--- src/rtl/srl_delay_line.sv ---
// Runtime-adjustable delay line for DATA_W-bit samples.
// Ports:
//   iclk   - clock, rising edge
//   irst   - asynchronous active-high reset
//   ice    - clock enable for shifting and fill counting
//   id     - input sample, captured into stage 0 when ice=1
//   ilen   - delay select, delay = ilen+1 enabled cycles (clamped to MAX_DEPTH-1)
//   oq     - delayed sample
//   ovalid - oq carries a sample shifted in since reset
//   ofull  - fill count has saturated at MAX_DEPTH
module srl_delay_line #(
  parameter int unsigned DATA_W    = 8,
  parameter int unsigned MAX_DEPTH = 32,
  parameter int unsigned LEN_W     = 5,
  parameter int unsigned OUT_REG   = 0
) (
  input  logic              iclk,
  input  logic              irst,
  input  logic              ice,
  input  logic [DATA_W-1:0] id,
  input  logic [LEN_W-1:0]  ilen,
  output logic [DATA_W-1:0] oq,
  output logic              ovalid,
  output logic              ofull
);

  localparam int unsigned CNT_W   = LEN_W + 1;
  localparam int unsigned IDX_W   = (MAX_DEPTH > 1) ? $clog2(MAX_DEPTH) : 1;
  localparam int unsigned MAX_LEN = MAX_DEPTH - 1;

  logic [DATA_W-1:0] sr_q [MAX_DEPTH];
  logic [DATA_W-1:0] sr_d [MAX_DEPTH];
  logic [LEN_W-1:0]  len_q, len_d;
  logic [CNT_W-1:0]  fill_q, fill_d;
  logic              ofull_q;
  logic [DATA_W-1:0] sel_q;
  logic              sel_v;

  // Clamp the requested length so the stage select never leaves the array
  always_comb begin
    len_d = ilen;
    if (32'(ilen) > MAX_LEN) begin
      len_d = LEN_W'(MAX_LEN);
    end
  end

  // Shift chain next state; stages hold when ice is low
  always_comb begin
    sr_d = sr_q;
    if (ice) begin
      sr_d[0] = id;
      for (int i = 1; i < int'(MAX_DEPTH); i++) begin
        sr_d[i] = sr_q[i-1];
      end
    end
  end

  // Fill counter saturates at MAX_DEPTH so it never wraps
  always_comb begin
    fill_d = fill_q;
    if (ice && (fill_q != CNT_W'(MAX_DEPTH))) begin
      fill_d = fill_q + CNT_W'(1);
    end
  end

  always_ff @(posedge iclk or posedge irst) begin
    if (irst) begin
      for (int i = 0; i < int'(MAX_DEPTH); i++) begin
        sr_q[i] <= '0;
      end
      len_q   <= '0;
      fill_q  <= '0;
      ofull_q <= 1'b0;
    end else begin
      sr_q    <= sr_d;
      len_q   <= len_d;
      fill_q  <= fill_d;
      ofull_q <= (fill_d == CNT_W'(MAX_DEPTH));
    end
  end

  // Selection depends on registers only, so there is no id/ilen to oq path
  assign sel_q = sr_q[IDX_W'(len_q)];
  assign sel_v = (fill_q > CNT_W'(len_q));
  assign ofull = ofull_q;

  generate
    if (OUT_REG != 0) begin : g_oreg
      logic [DATA_W-1:0] oq_q;
      logic              ovalid_q;

      // Output register runs every clock, not gated by ice
      always_ff @(posedge iclk or posedge irst) begin
        if (irst) begin
          oq_q     <= '0;
          ovalid_q <= 1'b0;
        end else begin
          oq_q     <= sel_q;
          ovalid_q <= sel_v;
        end
      end

      assign oq     = oq_q;
      assign ovalid = ovalid_q;
    end else begin : g_comb
      assign oq     = sel_q;
      assign ovalid = sel_v;
    end
  endgenerate

endmodule

--- config.mk ---
export PLATFORM = ihp-sg13g2
export DESIGN_NAME = srl_delay_line
export DESIGN_NICKNAME = d
export VERILOG_FILES = /design/src/rtl/srl_delay_line.sv
export SDC_FILE = /design/constraint.sdc
export NUM_CORES = 1
export LEC_CHECK = 0
export ABC_AREA = 1
export BUFFER_PORTS_ARGS = -buffer_cell sg13g2_buf_2
export CORE_MARGIN = 20
export CORE_UTILIZATION = 60
export CTS_CLUSTER_SIZE = 8
export DETAILED_ROUTE_END_ITERATION = 7
export PLACE_DENSITY = 0.77
export RECOVER_POWER = 25
export SLEW_MARGIN = 20
export SYNTH_ARGS = -nofsm -noshare
export SYNTH_HDL_FRONTEND = slang
export SYNTH_SLANG_ARGS = --single-unit
export TNS_END_PERCENT = 5
--- constraint.sdc ---
create_clock -name iclk -period 15.4 [get_ports iclk]
set_input_delay 0.77 -clock iclk [delete_from_list [all_inputs] [get_ports iclk]]
set_output_delay 0.77 -clock iclk [all_outputs]
set_load 0.005 [all_outputs]
# Word-level counts from Yosys, hierarchy flattened
# Index checks and enable logic that the tools add are counted.
# op_classes
n_addsub,1
n_mul,0
div_mod_pow,0
magnitude_cmp,2
n_eq_ne,2
shift,0
muxes,4
bitwise,1
n_reduce_logical,1
# op_table
op,count
8-bit binary-select mux with 5-bit select,1
8-bit 2-to-1 mux,2
6-bit by 1-bit adder with 6-bit output (second input constant),1
6-bit == test (second input constant),1
6-bit >= comparator (second input constant),1
6-bit by 5-bit greater-than comparator with 1-bit output,1
6-bit 2-to-1 mux,1
6-bit inequality test (second input constant),1
5-bit NOT with 6-bit output,1
1-bit logical AND,1
# word_totals
register_bits,268
latch_bits,0
ram_bits,0
rom_bits,0
input_bits,16
out_inout_bits,10
elab_cells,46
memories,0

# Longest topological paths before layout
# Gate-level depths: netlist of run 1.
# depth
word_depth,4
depth_mapped,11
ltp_nobuf,9

# Worst setup path before layout of run 1
# No wires, ideal clock.
# synth_path
kind,reg-to-output
startpoint,reg len_q[2]
endpoint,out oq[2]
arrival_time_ns,0.821
path_slack_ns,13.809
stages_incl_launch_ff,10
n_path_buf,4
cell_sequence,dfrbpq_1 -> buf_8 -> buf_8 -> buf_8 -> buf_4 -> o21ai_1 -> nand3_1 -> nand3_1 -> nand3_1 -> nand2_1
# synth_via
elab_chain_cells,4
# synth_lines
element,line_no,rtl
"start, declared",33,"logic [LEN_W-1:0] len_q, len_d;"
"start signal, assigned",76,len_q <= len_d;
5-bit NOT with 6-bit output (not written as such),83,assign sel_q = sr_q[IDX_W'(len_q)];
8-bit binary-select mux with 5-bit select,83,
8-bit 2-to-1 mux (not written as such) (2 in series),83,
"end, declared",22,"output logic [DATA_W-1:0] oq,"
# Every way passes these cells. The select of a mux whose other input is x is not followed.

# Worst setup path in the final report of run 1
# Same ends and word-level chain as after synthesis.

==> impl_summary.txt, run 1 <==
----------------------------------------------------
[Critical path]
  Critical path launch point ... len_q[2]
  Critical Path End Type ... primary output
  Minimum setup slack among reg-to-reg paths ... 14270 ps
  Critical path start-end classification ... reg -> out
  CP startpoint kind ... flop
  Data arrival time of the critical path ... 2250 ps
  Data required time of the worst path ... 14630 ps
  Startpoint of the worst register-to-register path ... fill_q[0]
  Largest fanout on the critical path ... 8

[Timing]
  Max-slew violations ... 0
  Headroom to the max-slew limit ... 88.49%
  Final hold vios ... 0
  Final worst path period share ... 19.64%
  Setup TNS after final layout ... 0 ps
  Clock period minus worst slack ... 3024 ps
  Worst-margin pin slew ... 288.5 ps
  Unrepaired setup endpoints after global routing ... false
  Worst clock skew ... 5.926 ps
  Setup-violating endpoint count in the final report ... 0
  FMAX ... 0.3307 GHz
  Pins over their fanout limit ... 0

[Pwr]
  Fraction of power consumed by combinational cells ... 9.3%
  Sequential share of power ... 58.1%
  Power density cells ... 72.77 nW/µm²
  Fraction of power spent switching nets ... 18.91%
  Cell-internal power ... 1.548 mW
  Worst ir drop on vdd ... 0.001136 V
  Switching power ... 0.3611 mW
  Clock power frac ... 32.7%
  Static leakage ... 919.3 nW

[Clock network]
  Root buffer cell ... sg13g2_buf_8
  Level count of the clock H-tree ... 3
  CTS tree ... done
  Hold buffer count at CTS ... 0
  Worst-Skew Late Latency ... 300 ps
  Clk sinks ... 268
  Post_cts resized ... 0
  Max Buffers Root-to-Sink ... 3
  Number of clock buffers inserted by TritonCTS ... 43
  Post-CTS setup buffers ... 0
  CTS clk-pin slew, worst paths ... 30 ps

[Routing]
  Iteration-0 DRC count of the detailed router ... 589
  Routed wire per std cell ... 23.57 µm
  Via count ... 10711
  1st-pass router iterations ... 5
  WL final ... 40670 µm
  Total DRC errors in the routed layout ... 0
  Post-route antenna net violation count ... 0
  Via density per instance ... 6.206

[Die]
  Vertical die dimension ... 239.1 µm
  Std cell rows ... 51
  Area enclosed by the die boundary ... 57170 µm²
  I/O pin count ... 26
  Die span in x ... 239.1 µm
  Number of well-tap cells placed ... 0
  Standard cell core area ... 38310 µm²
  Effective utilization at floorplan ... 62.09%

[Yosys]
  Number of nets in the synthesized netlist ... 1583
  Largest cells by area after synthesis ... sg13g2_dfrbpq_1, sg13g2_nand2_1, sg13g2_o21ai_1
  Gate Count Post-Synth ... 1567
  Cell type with the largest total area after synthesis ... sg13g2_dfrbpq_1
  Proportion of netlist area held by the largest area contributor ... 55.20%
  Number of register bits inferred by synthesis ... 268
  Netlist area before placement ... 23780 µm²
  Count of different cell masters after synthesis ... 23
  Synth Area per Inst ... 15.18 µm²
  Number of warnings reported in the yosys synthesis log ... 1
  Sequential fraction of the synthesis area ... 55.20%

[Finish]
  Number of filler cells placed in the layout ... 1805
  Commonest non-fill, non-tap cells in the layout ... sg13g2_nand2_1, sg13g2_dfrbpq_1, sg13g2_o21ai_1
  Area overhead of the layout relative to synthesis ... 10.35%
  Number of nets in the layout ... 1737
  Most common cell after layout, fill and taps aside ... sg13g2_nand2_1
  Share of post-route cells with drive strength above 1 ... 4.577%
  Number of antenna repair diodes ... 0
  Post-route core utilization ... 68.51%

[Run]
  Number of maximum-capacitance constraint violations ... 0

[GRT]
  All-layer global routing usage ... 9.434%
  Vias in the first global route ... 10695
  Antenna violations before repair ... 0
  Maximum number of pins on one net before global-route repair ... 9
  Global-route wire length before repair ... 66800 µm
  Aggregate global routing overflow ... 0

[Place]
  I/O Buffers ... 25
  Detailed placer's ending HPWL ... 29930 µm
  Routability congestion estimate ... 0.4663

[Run status]
  Result of the run ... complete, no violations

[Min path]
  Hold Path Class ... reg -> reg
  Critical hold path startpoint ... sr_q[71]

----------------------------------------------------
## path summary, 6_finish.rpt
| check | endpoint | cells after the start |
|---|---|---|
| max reg2reg | ofull | 5 |
| max | oq[2] | 14 |
| max in group asynchronous | sr_q[184] | 9 |
| min reg2reg | sr_q[63] | 2 |
| min | sr_q[63] | 2 |
| min in group asynchronous | sr_q[41] | 2 |
## stage by stage
stage	setup WS (ps)	power [mW]	cells	cell area (µm²)	hold slack, ps
floorplan	9897	1.254	1567	23790	262.5
CTS	12380	1.912	1726	26260	277.2
global route	12140	1.970	1726	26250	293.0
detailed placement	12730	1.288	1676	24220	275.6
global placement	12820	1.280	1676	24220	270.3
finish	12380	1.910	1726	26250	280.4
## cell type report
type | count | area (µm²) | area share, %
repair buffers | 222 | 1653 | 6.298
inverters | 197 | 1085 | 4.134
clock buffers | 49 | 2027 | 7.722
flip-flops and latches | 268 | 13130 | 50.02
multi-input cells | 989 | 8343 | 31.78
clock inverters | 1 | 10.89 | 0.04148
## worst max-delay path, stage by stage (launching register included)
cell	delay (ps)
sg13g2_dfrbpq_1	260
sg13g2_buf_1	190
sg13g2_buf_1	200
sg13g2_buf_1	190
sg13g2_buf_1	190
sg13g2_buf_1	180
sg13g2_buf_1	180
sg13g2_a21oi_1	100
sg13g2_o21ai_1	50
sg13g2_nand3_1	100
sg13g2_nand3_1	60
sg13g2_nand2_1	60
sg13g2_nand2_1	40
sg13g2_nand2_1	70
sg13g2_buf_2	90
## power groups by stage
| stage | clock network, mW | logic (mW) | registers, mW |
|---|---|---|---|
| 2_1_floorplan | 0 | 0.138 | 1.12 |
| 6_report | 0.624 | 0.177 | 1.11 |
| 3_3_place_gp | 0 | 0.168 | 1.11 |
| 3_5_place_dp | 0 | 0.174 | 1.11 |
| 5_1_grt | 0.651 | 0.202 | 1.12 |
| 4_1_cts | 0.627 | 0.177 | 1.11 |
## cell families (layout without fill, tap and decap cells)
group	count (synthesis)	count (layout)	share of synthesized area [%]
simple gates	576	576	18.80
compound gates	398	398	15.22
buf+inv	310	469	9.696
flops	268	268	55.20
mux	11	11	0.8391
xor+xnor	4	4	0.2441
## cells in the mapped netlist (all sizes together)
library cell / instances
a21oi: 138
inv: 197
buf: 113
a221oi: 1
nand3: 142
nand2: 340
a22oi: 2
o21ai: 257
mux2: 11
dfrbpq: 268
xor2: 1
xnor2: 3
nor3: 6
nand2b: 1
nor2: 87
## layer usage
| layer | share of wire (%) | GRT usage (%) | routed length, µm |
|---|---|---|---|
| Metal5 | 0.034 | 0 | 14 |
| Metal4 | 2.7 | 0.007555 | 1112 |
| Metal3 | 44 | 14.82 | 17830 |
| Metal2 | 53 | 23.89 | 21720 |
## registers in the layout, summed over array words and instances (netlist names)
| signal | cells |
|---|---|
| len_q | 5 |
| sr_q | 256 |
| ofull | 1 |
| fill_q | 6 |
(Power assumes the default switching activity.)
==> run 2: changes to the inputs <==
--- a/config.mk
+++ b/config.mk
@@ -5,13 +5,13 @@
 export SDC_FILE = /design/constraint.sdc
 export NUM_CORES = 1
 export LEC_CHECK = 0
-export ABC_AREA = 1
+export ABC_AREA = 0
 export BUFFER_PORTS_ARGS = -buffer_cell sg13g2_buf_2
 export CORE_MARGIN = 20
-export CORE_UTILIZATION = 60
+export CORE_UTILIZATION = 55
 export CTS_CLUSTER_SIZE = 8
 export DETAILED_ROUTE_END_ITERATION = 7
-export PLACE_DENSITY = 0.77
+export PLACE_DENSITY = 0.75
 export RECOVER_POWER = 25
 export SLEW_MARGIN = 20
 export SYNTH_ARGS = -nofsm -noshare
==> constraint.sdc (replaced) <==
create_clock -name iclk -period 2.7 [get_ports iclk]
set_input_delay 0.135 -clock iclk [delete_from_list [all_inputs] [get_ports iclk]]
set_output_delay 0.135 -clock iclk [all_outputs]
set_load 0.005 [all_outputs]
==> impl_summary.txt, run 2 <==
----------------------------------------------------
[Run status]
  Result of the run ... complete, no violations

[Timing]
  Final hold vios ... 0 (unchanged)
  Max-slew violations ... 0 (unchanged)
  Pins over their fanout limit ... 0 (unchanged)
  FMAX ... 0.4655 GHz
  Setup-violating endpoint count in the final report ... 0 (unchanged)
  Unrepaired setup endpoints after global routing ... false
  Final worst setup slack ... 551.6 ps (-11820 ps)
  Clock period minus worst slack ... 2148 ps
  Final worst path period share ... 79.57%
  Worst clock skew ... 5.547 ps (-0.3789 ps)
  Headroom to the max-slew limit ... 85.17% (-3.3 points)
  Setup TNS after final layout ... 0 ps (unchanged)
  Worst-margin pin slew ... 371.7 ps (+83.21 ps)

[Finish]
  Share of post-route cells with drive strength above 1 ... 8.297% (+3.7 points)
  Post-layout instance area ... 24900 µm² (-5.1%)
  Regs by FF count ... sr_q: 256 flops, fill_q: 6 flops, len_q: 5 flops
  Register with the most flip-flops ... sr_q
  Post-route core utilization ... 63.13% (-5.4 points)
  Number of antenna repair diodes ... 0 (unchanged)
  Sequential cell area in the final layout ... 13130 µm² (unchanged)
  Number of nets in the layout ... 939 (-46%)
  Number of flip-flops under the largest register name ... 256 (unchanged)
  Most common cell after layout, fill and taps aside ... sg13g2_mux2_1
  Area overhead of the layout relative to synthesis ... 11.76%
  Commonest non-fill, non-tap cells in the layout ... sg13g2_mux2_1, sg13g2_dfrbpq_1, sg13g2_buf_1
  Number of filler cells placed in the layout ... 1657 (-8.2%)
  Multi-input gate area in the final layout ... 8468 µm² (+1.5%)

[Critical path]
  Critical Path End Type ... primary output
  Data required time of the worst path ... 2570 ps (-12060 ps)
  Largest fanout on the critical path ... 8 (unchanged)
  Critical path start-end classification ... reg -> out
  CP startpoint kind ... flop
  Data arrival time of the critical path ... 2010 ps (-240 ps)

[Min path]
  Hold Path Class ... in -> reg

[Routing]
  1st-pass router iterations ... 4 (-1)
  Routed wire per std cell ... 35.92 µm (+52%)
  Post-route antenna net violation count ... 0 (unchanged)
  Via count ... 6746 (-37%)
  Iteration-0 DRC count of the detailed router ... 352 (-40%)
  Via density per instance ... 7.269 (+17%)
  WL final ... 33340 µm (-18%)
  Total DRC errors in the routed layout ... 0 (unchanged)

[Pwr]
  Power density cells ... 547.8 nW/µm² (+650%)
  Static leakage ... 1131 nW (+23%)
  Worst ir drop on vdd ... 0.008371 V (+640%)

[Yosys]
  Cell type with the largest total area after synthesis ... sg13g2_dfrbpq_1
  Count of different cell masters after synthesis ... 28 (+22%)
  Number of nets in the synthesized netlist ... 800 (-49%)
  Number of register bits inferred by synthesis ... 268 (unchanged)
  Synth Area per Inst ... 28.41 µm² (+87%)
  Top post-synthesis cells by count ... sg13g2_mux2_1, sg13g2_dfrbpq_1, sg13g2_mux4_1
  Count leader, synth ... sg13g2_mux2_1
  Number of warnings reported in the yosys synthesis log ... 1 (unchanged)
  Netlist area before placement ... 22280 µm² (-6.3%)
  Sequential fraction of the synthesis area ... 58.94% (+3.7 points)
  Gate Count Post-Synth ... 784 (-50%)
  Proportion of netlist area held by the largest area contributor ... 58.94% (+3.7 points)
  Largest cells by area after synthesis ... sg13g2_dfrbpq_1, sg13g2_mux2_1, sg13g2_mux4_1
  Primary FF master, synth ... sg13g2_dfrbpq_1

[Place]
  Routability congestion estimate ... 0.4805 (+3.0%)
  I/O Buffers ... 25 (unchanged)
  Placed standard-cell area ... 22730 µm² (-6.1%)
  Setup WS pre-CTS ... 875.3 ps (-11850 ps)
  Detailed placer's ending HPWL ... 24390 µm (-19%)

[Clock network]
  Level count of the clock H-tree ... 3 (unchanged)
  Number of clock buffers inserted by TritonCTS ... 43 (unchanged)
  Max Buffers Root-to-Sink ... 3 (unchanged)
  Root buffer cell ... sg13g2_buf_8
  Post-CTS setup buffers ... 0 (unchanged)
  CTS clk-pin slew, worst paths ... 20 ps (about the same)
  Worst-Skew Late Latency ... 300 ps (about the same)
  CTS tree ... done
  Clk sinks ... 268 (unchanged)

[GRT]
  Antenna violations before repair ... 0 (unchanged)
  Maximum number of pins on one net before global-route repair ... 9 (unchanged)
  Global-route wire length before repair ... 53350 µm (-20%)
  All-layer global routing usage ... 7.624% (-1.8 points)
  Aggregate global routing overflow ... 0 (unchanged)
  Vias in the first global route ... 7594 (-29%)

[Die]
  Standard cell core area ... 39440 µm² (+2.9%)
  I/O pin count ... 26 (unchanged)
  Area enclosed by the die boundary ... 58200 µm² (+1.8%)
  Std cell rows ... 52 (+2.0%)
  Vertical die dimension ... 241.3 µm (+0.90%)
  Number of well-tap cells placed ... 0 (unchanged)
  Effective utilization at floorplan ... 56.49% (-5.6 points)
  Die span in x ... 241.3 µm (+0.90%)

[Run]
  Number of maximum-capacitance constraint violations ... 0 (unchanged)

----------------------------------------------------
==> run 2: cell families (layout without fill, tap and decap cells) <==
group	after synthesis	in the layout	synth area share [%]
compound gates	29	29	1.414
xor+xnor	5	5	0.3258
simple gates	50	50	2.085
buf+inv	64	208	3.054
mux	368	368	34.18
flops	268	268	58.94
==> run 2: path summary, 6_finish.rpt <==
kind,startpoint,slack [ps],depth (start not counted),to
setup / recovery,len_q[0],550,8,oq[0]
hold / removal,id[1],30,2,sr_q[249]
setup reg to reg,fill_q[1],1790,4,ofull
hold reg to reg,sr_q[1],320,1,sr_q[1]
max in group asynchronous,irst,1550,6,sr_q[6]
min in group asynchronous,irst,130,2,sr_q[58]
==> run 2: routing by layer <==
| metal | vias to the layer above | wire [µm] | track usage (%) |
|---|---|---|---|
| Metal1 | 3481 | - | - |
| Metal4 | 0 | 540 | 0 |
| Metal3 | 87 | 14770 | 12.30 |
| Metal5 | - | 0 | 0 |
| Metal2 | 3178 | 18030 | 18.90 |
==> run 2: area by class of cell <==
type                    instances  area share, %
clock buffers                  49          8.140
clock inverters                 1        0.04373
inverters                       7         0.1530
multi-input cells             452          34.01
flip-flops and latches        268          52.73
repair buffers                151          4.919
==> run 2: worst max-delay path: stages (launching register included) <==
cell and delay [ps]:
sg13g2_dfrbpq_1 250, sg13g2_buf_2 190, sg13g2_buf_1 240, sg13g2_buf_1 300, sg13g2_mux2_1 220, sg13g2_mux4_1 200, sg13g2_a22oi_1 100, sg13g2_nand3_1 110
sg13g2_buf_2 110
==> run 2: what timing repair did <==
item,CTS,global route
hold buffers,5,4
gates resized for setup,0,0
hold endpoints to repair,5,4
==> run 2: per-stage QoR <==
step | hold slack (ps) | power (mW) | std cells
6_report | 25.22 | 13.64 | 928
3_5_place_dp | 226.7 | 10.11 | 869
2_1_floorplan | 167.2 | 9.544 | 784
3_3_place_gp | 226.4 | 9.961 | 869
5_1_grt | 1.474 | 14.12 | 928
4_1_cts | 2.285 | 13.68 | 924
==> run 2: report_power, final <==
group / internal [mW] / switching (mW)
clock network: 2.39 / 1.16
registers: 7.43 / 0.798
logic: 1.29 / 0.572
==> run 3: changes to the inputs <==
--- a/config.mk
+++ b/config.mk
@@ -8,10 +8,10 @@
 export ABC_AREA = 0
 export BUFFER_PORTS_ARGS = -buffer_cell sg13g2_buf_2
 export CORE_MARGIN = 20
-export CORE_UTILIZATION = 55
+export CORE_UTILIZATION = 60
 export CTS_CLUSTER_SIZE = 8
 export DETAILED_ROUTE_END_ITERATION = 7
-export PLACE_DENSITY = 0.75
+export PLACE_DENSITY = 0.78
 export RECOVER_POWER = 25
 export SLEW_MARGIN = 20
 export SYNTH_ARGS = -nofsm -noshare
==> constraint.sdc (replaced) <==
create_clock -name iclk -period 2.03 [get_ports iclk]
set_input_delay 0.1015 -clock iclk [delete_from_list [all_inputs] [get_ports iclk]]
set_output_delay 0.1015 -clock iclk [all_outputs]
set_load 0.005 [all_outputs]
==> impl_summary.txt, run 3 (synthesis results as in run 2) <==
----------------------------------------------------
[Timing]
  Unrepaired setup endpoints after global routing ... false
  FMAX ... 0.5286 GHz
  Final worst path period share ... 93.20%
  Setup TNS after final layout ... 0 ps (unchanged)
  Clock period minus worst slack ... 1892 ps
  Final hold vios ... 0 (unchanged)
  Max-slew violations ... 0 (unchanged)
  Headroom to the max-slew limit ... 82.53% (-2.6 points)
  Worst-margin pin slew ... 438.1 ps (+66.32 ps)
  Worst clock skew ... 6.789 ps (+1.242 ps)
  Setup-violating endpoint count in the final report ... 0 (unchanged)
  Pins over their fanout limit ... 0 (unchanged)

[Routing]
  WL Metal2 ... 17650 µm (-2.1%)
  Via count ... 6879 (+2.0%)
  Routed wire per std cell ... 34.67 µm (-3.5%)
  1st-pass router iterations ... 4 (unchanged)
  Highest layer used for signal routing ... Metal4
  Wire length on Metal4 ... 402 µm (-26%)
  Via density per instance ... 7.279 (+0.14%)
  WL final ... 32760 µm (-1.7%)
  Iteration-0 DRC count of the detailed router ... 267 (-24%)
  Total DRC errors in the routed layout ... 0 (unchanged)
  Post-route antenna net violation count ... 0 (unchanged)
  Metal3 wire length ... 14710 µm (-0.37%)

[Critical path]
  List of cells traversed by the critical path ... buf_2 -> buf_1 -> mux2_1 -> mux4_1 -> a22oi_1 -> nand3_1 -> buf_2
  Critical Path End Type ... primary output
  Data required time of the worst path ... 1930 ps (-640 ps)
  CP startpoint kind ... flop
  Critical path start-end classification ... reg -> out
  Slowest stage cell, crit path ... sg13g2_dfrbpq_1
  Largest fanout on the critical path ... 8 (unchanged)
  Highest cell delay on the worst timing path ... 310 ps (about the same)
  Most repeated library cell on the critical path ... sg13g2_buf_2
  Data arrival time of the critical path ... 1790 ps (-220 ps)

[Finish]
  Most common cell after layout, fill and taps aside ... sg13g2_mux2_1
  Post-layout instance area ... 25090 µm² (+0.77%)
  Commonest non-fill, non-tap cells in the layout ... sg13g2_mux2_1, sg13g2_dfrbpq_1, sg13g2_buf_1
  Number of flip-flops under the largest register name ... 256 (unchanged)
  Regs by FF count ... sr_q: 256 flops, fill_q: 6 flops, len_q: 5 flops
  Number of antenna repair diodes ... 0 (unchanged)
  Area overhead of the layout relative to synthesis ... 12.62%
  Share of post-route cells with drive strength above 1 ... 9.206% (+0.91 points)
  Register with the most flip-flops ... sr_q
  Number of nets in the layout ... 956 (+1.8%)

[Die]
  I/O pin count ... 26 (unchanged)
  Std cell rows ... 50 (-3.8%)
  Vertical die dimension ... 232.7 µm (-3.6%)
  Standard cell core area ... 36380 µm² (-7.8%)
  Die span in x ... 232.7 µm (-3.6%)
  Effective utilization at floorplan ... 61.24% (+4.7 points)
  Area enclosed by the die boundary ... 54140 µm² (-7.0%)
  Number of well-tap cells placed ... 0 (unchanged)

[Clock network]
  CTS tree ... done
  Worst-Skew Late Latency ... 300 ps (about the same)
  Level count of the clock H-tree ... 3 (unchanged)
  Root buffer cell ... sg13g2_buf_8
  Post-CTS setup buffers ... 0 (unchanged)
  CTS clk-pin slew, worst paths ... 20 ps (about the same)
  Clk sinks ... 268 (unchanged)
  Number of clock buffers inserted by TritonCTS ... 43 (unchanged)
  Max Buffers Root-to-Sink ... 3 (unchanged)

[Min path]
  Hold Path Class ... in -> reg

[Pwr]
  Cell-internal power ... 14.79 mW (+33%)
  Fraction of power consumed by combinational cells ... 13.7% (about the same)
  Sequential share of power ... 60.3% (about the same)
  Power density cells ... 723.1 nW/µm² (+32%)
  Static leakage ... 925.6 nW (-18%)
  Clock power frac ... 26.0% (about the same)
  Fraction of power spent switching nets ... 18.50% (-0.048 points)
  Worst ir drop on vdd ... 0.01071 V (+28%)
  Switching power ... 3.356 mW (+33%)

[GRT]
  All-layer global routing usage ... 8.037% (+0.41 points)
  Maximum number of pins on one net before global-route repair ... 9 (unchanged)
  Vias in the first global route ... 7707 (+1.5%)
  Aggregate global routing overflow ... 0 (unchanged)
  Antenna violations before repair ... 0 (unchanged)
  Global-route wire length before repair ... 52600 µm (-1.4%)

[Place]
  I/O Buffers ... 25 (unchanged)
  Routability congestion estimate ... 0.4777 (-0.58%)
  Placed standard-cell area ... 22870 µm² (+0.61%)
  Detailed placer's ending HPWL ... 24140 µm (-1.0%)

[Run status]
  Result of the run ... complete, no violations

[Run]
  Number of maximum-capacitance constraint violations ... 0 (unchanged)

----------------------------------------------------
-- run 3: changes by cell type in the layout (fill, tap and decap cells not counted), sizes merged --
| cell | previous run | this run |
|---|---|---|
| dlygate4sd3 | 9 | 13 |
| buf | 191 | 204 |
-- run 3: final timing paths --
path | end | cells after the start | slack (ps) | start
setup / recovery | oq[3] | 7 | 140 | len_q[0]
hold / removal | sr_q[26] | 2 | 90 | ice
setup reg to reg | ofull | 4 | 1170 | fill_q[1]
hold reg to reg | sr_q[2] | 1 | 320 | sr_q[2]
max in group asynchronous | sr_q[85] | 5 | 1040 | irst
min in group asynchronous | sr_q[124] | 3 | 380 | irst
-- run 3: timing repair --
action,4_1_cts,5_1_grt
endpoints found under the setup margin,0,1
resized for setup,0,1
endpoints found under the hold margin,13,0
hold buffers,13,0
-- run 3: routing by layer --
metal,GRT usage [%],up-vias
Metal4,0.1287,0
Metal2,19.92,3291
Metal5,0,-
Metal3,12.87,82
Metal1,-,3506
-- run 3: layout make-up --
class                   count  area [µm²]
flip-flops and latches    268       13130
fillers                  1436       11290
multi-input cells         452        8468
clock buffers              49        2027
repair buffers            168        1417
inverters                   7       38.10
clock inverters             1       10.89
-- run 3: worst max-delay path, delay by kind of cell (launching register included) --
kind | cells | cell delay (ps)
compound gates | 1 | 100
simple gates | 1 | 170
flops | 1 | 310
mux | 2 | 400
buf+inv | 3 | 510
-- run 3: stage by stage --
step / instances / hold slack (ps) / worst slack (ps) / utilization [%] / power [mW]
final: 945 / 85.32 / 138.1 / 68.97 / 18.14
after global routing: 945 / 70.24 / 0.4887 / 68.97 / 18.75
after CTS: 945 / 40.62 / 94.13 / 69.06 / 18.21
after detailed placement: 882 / 196.8 / 440.7 / 62.87 / 13.44
after global placement: 882 / 196.6 / 494.2 / 62.87 / 13.25
after floorplan: 784 / 133.7 / 545.9 / - / 12.66
-- run 3: power groups by stage --
| stage | Sequential [mW] | Clock [mW] | Combinational [mW] |
|---|---|---|---|
| final | 10.9 | 4.73 | 2.48 |
| after global routing | 11.1 | 4.93 | 2.69 |
| after CTS | 10.9 | 4.76 | 2.50 |
| after detailed placement | 11.0 | 0 | 2.45 |
| after global placement | 10.9 | 0 | 2.37 |
| after floorplan | 10.6 | 0 | 2.09 |
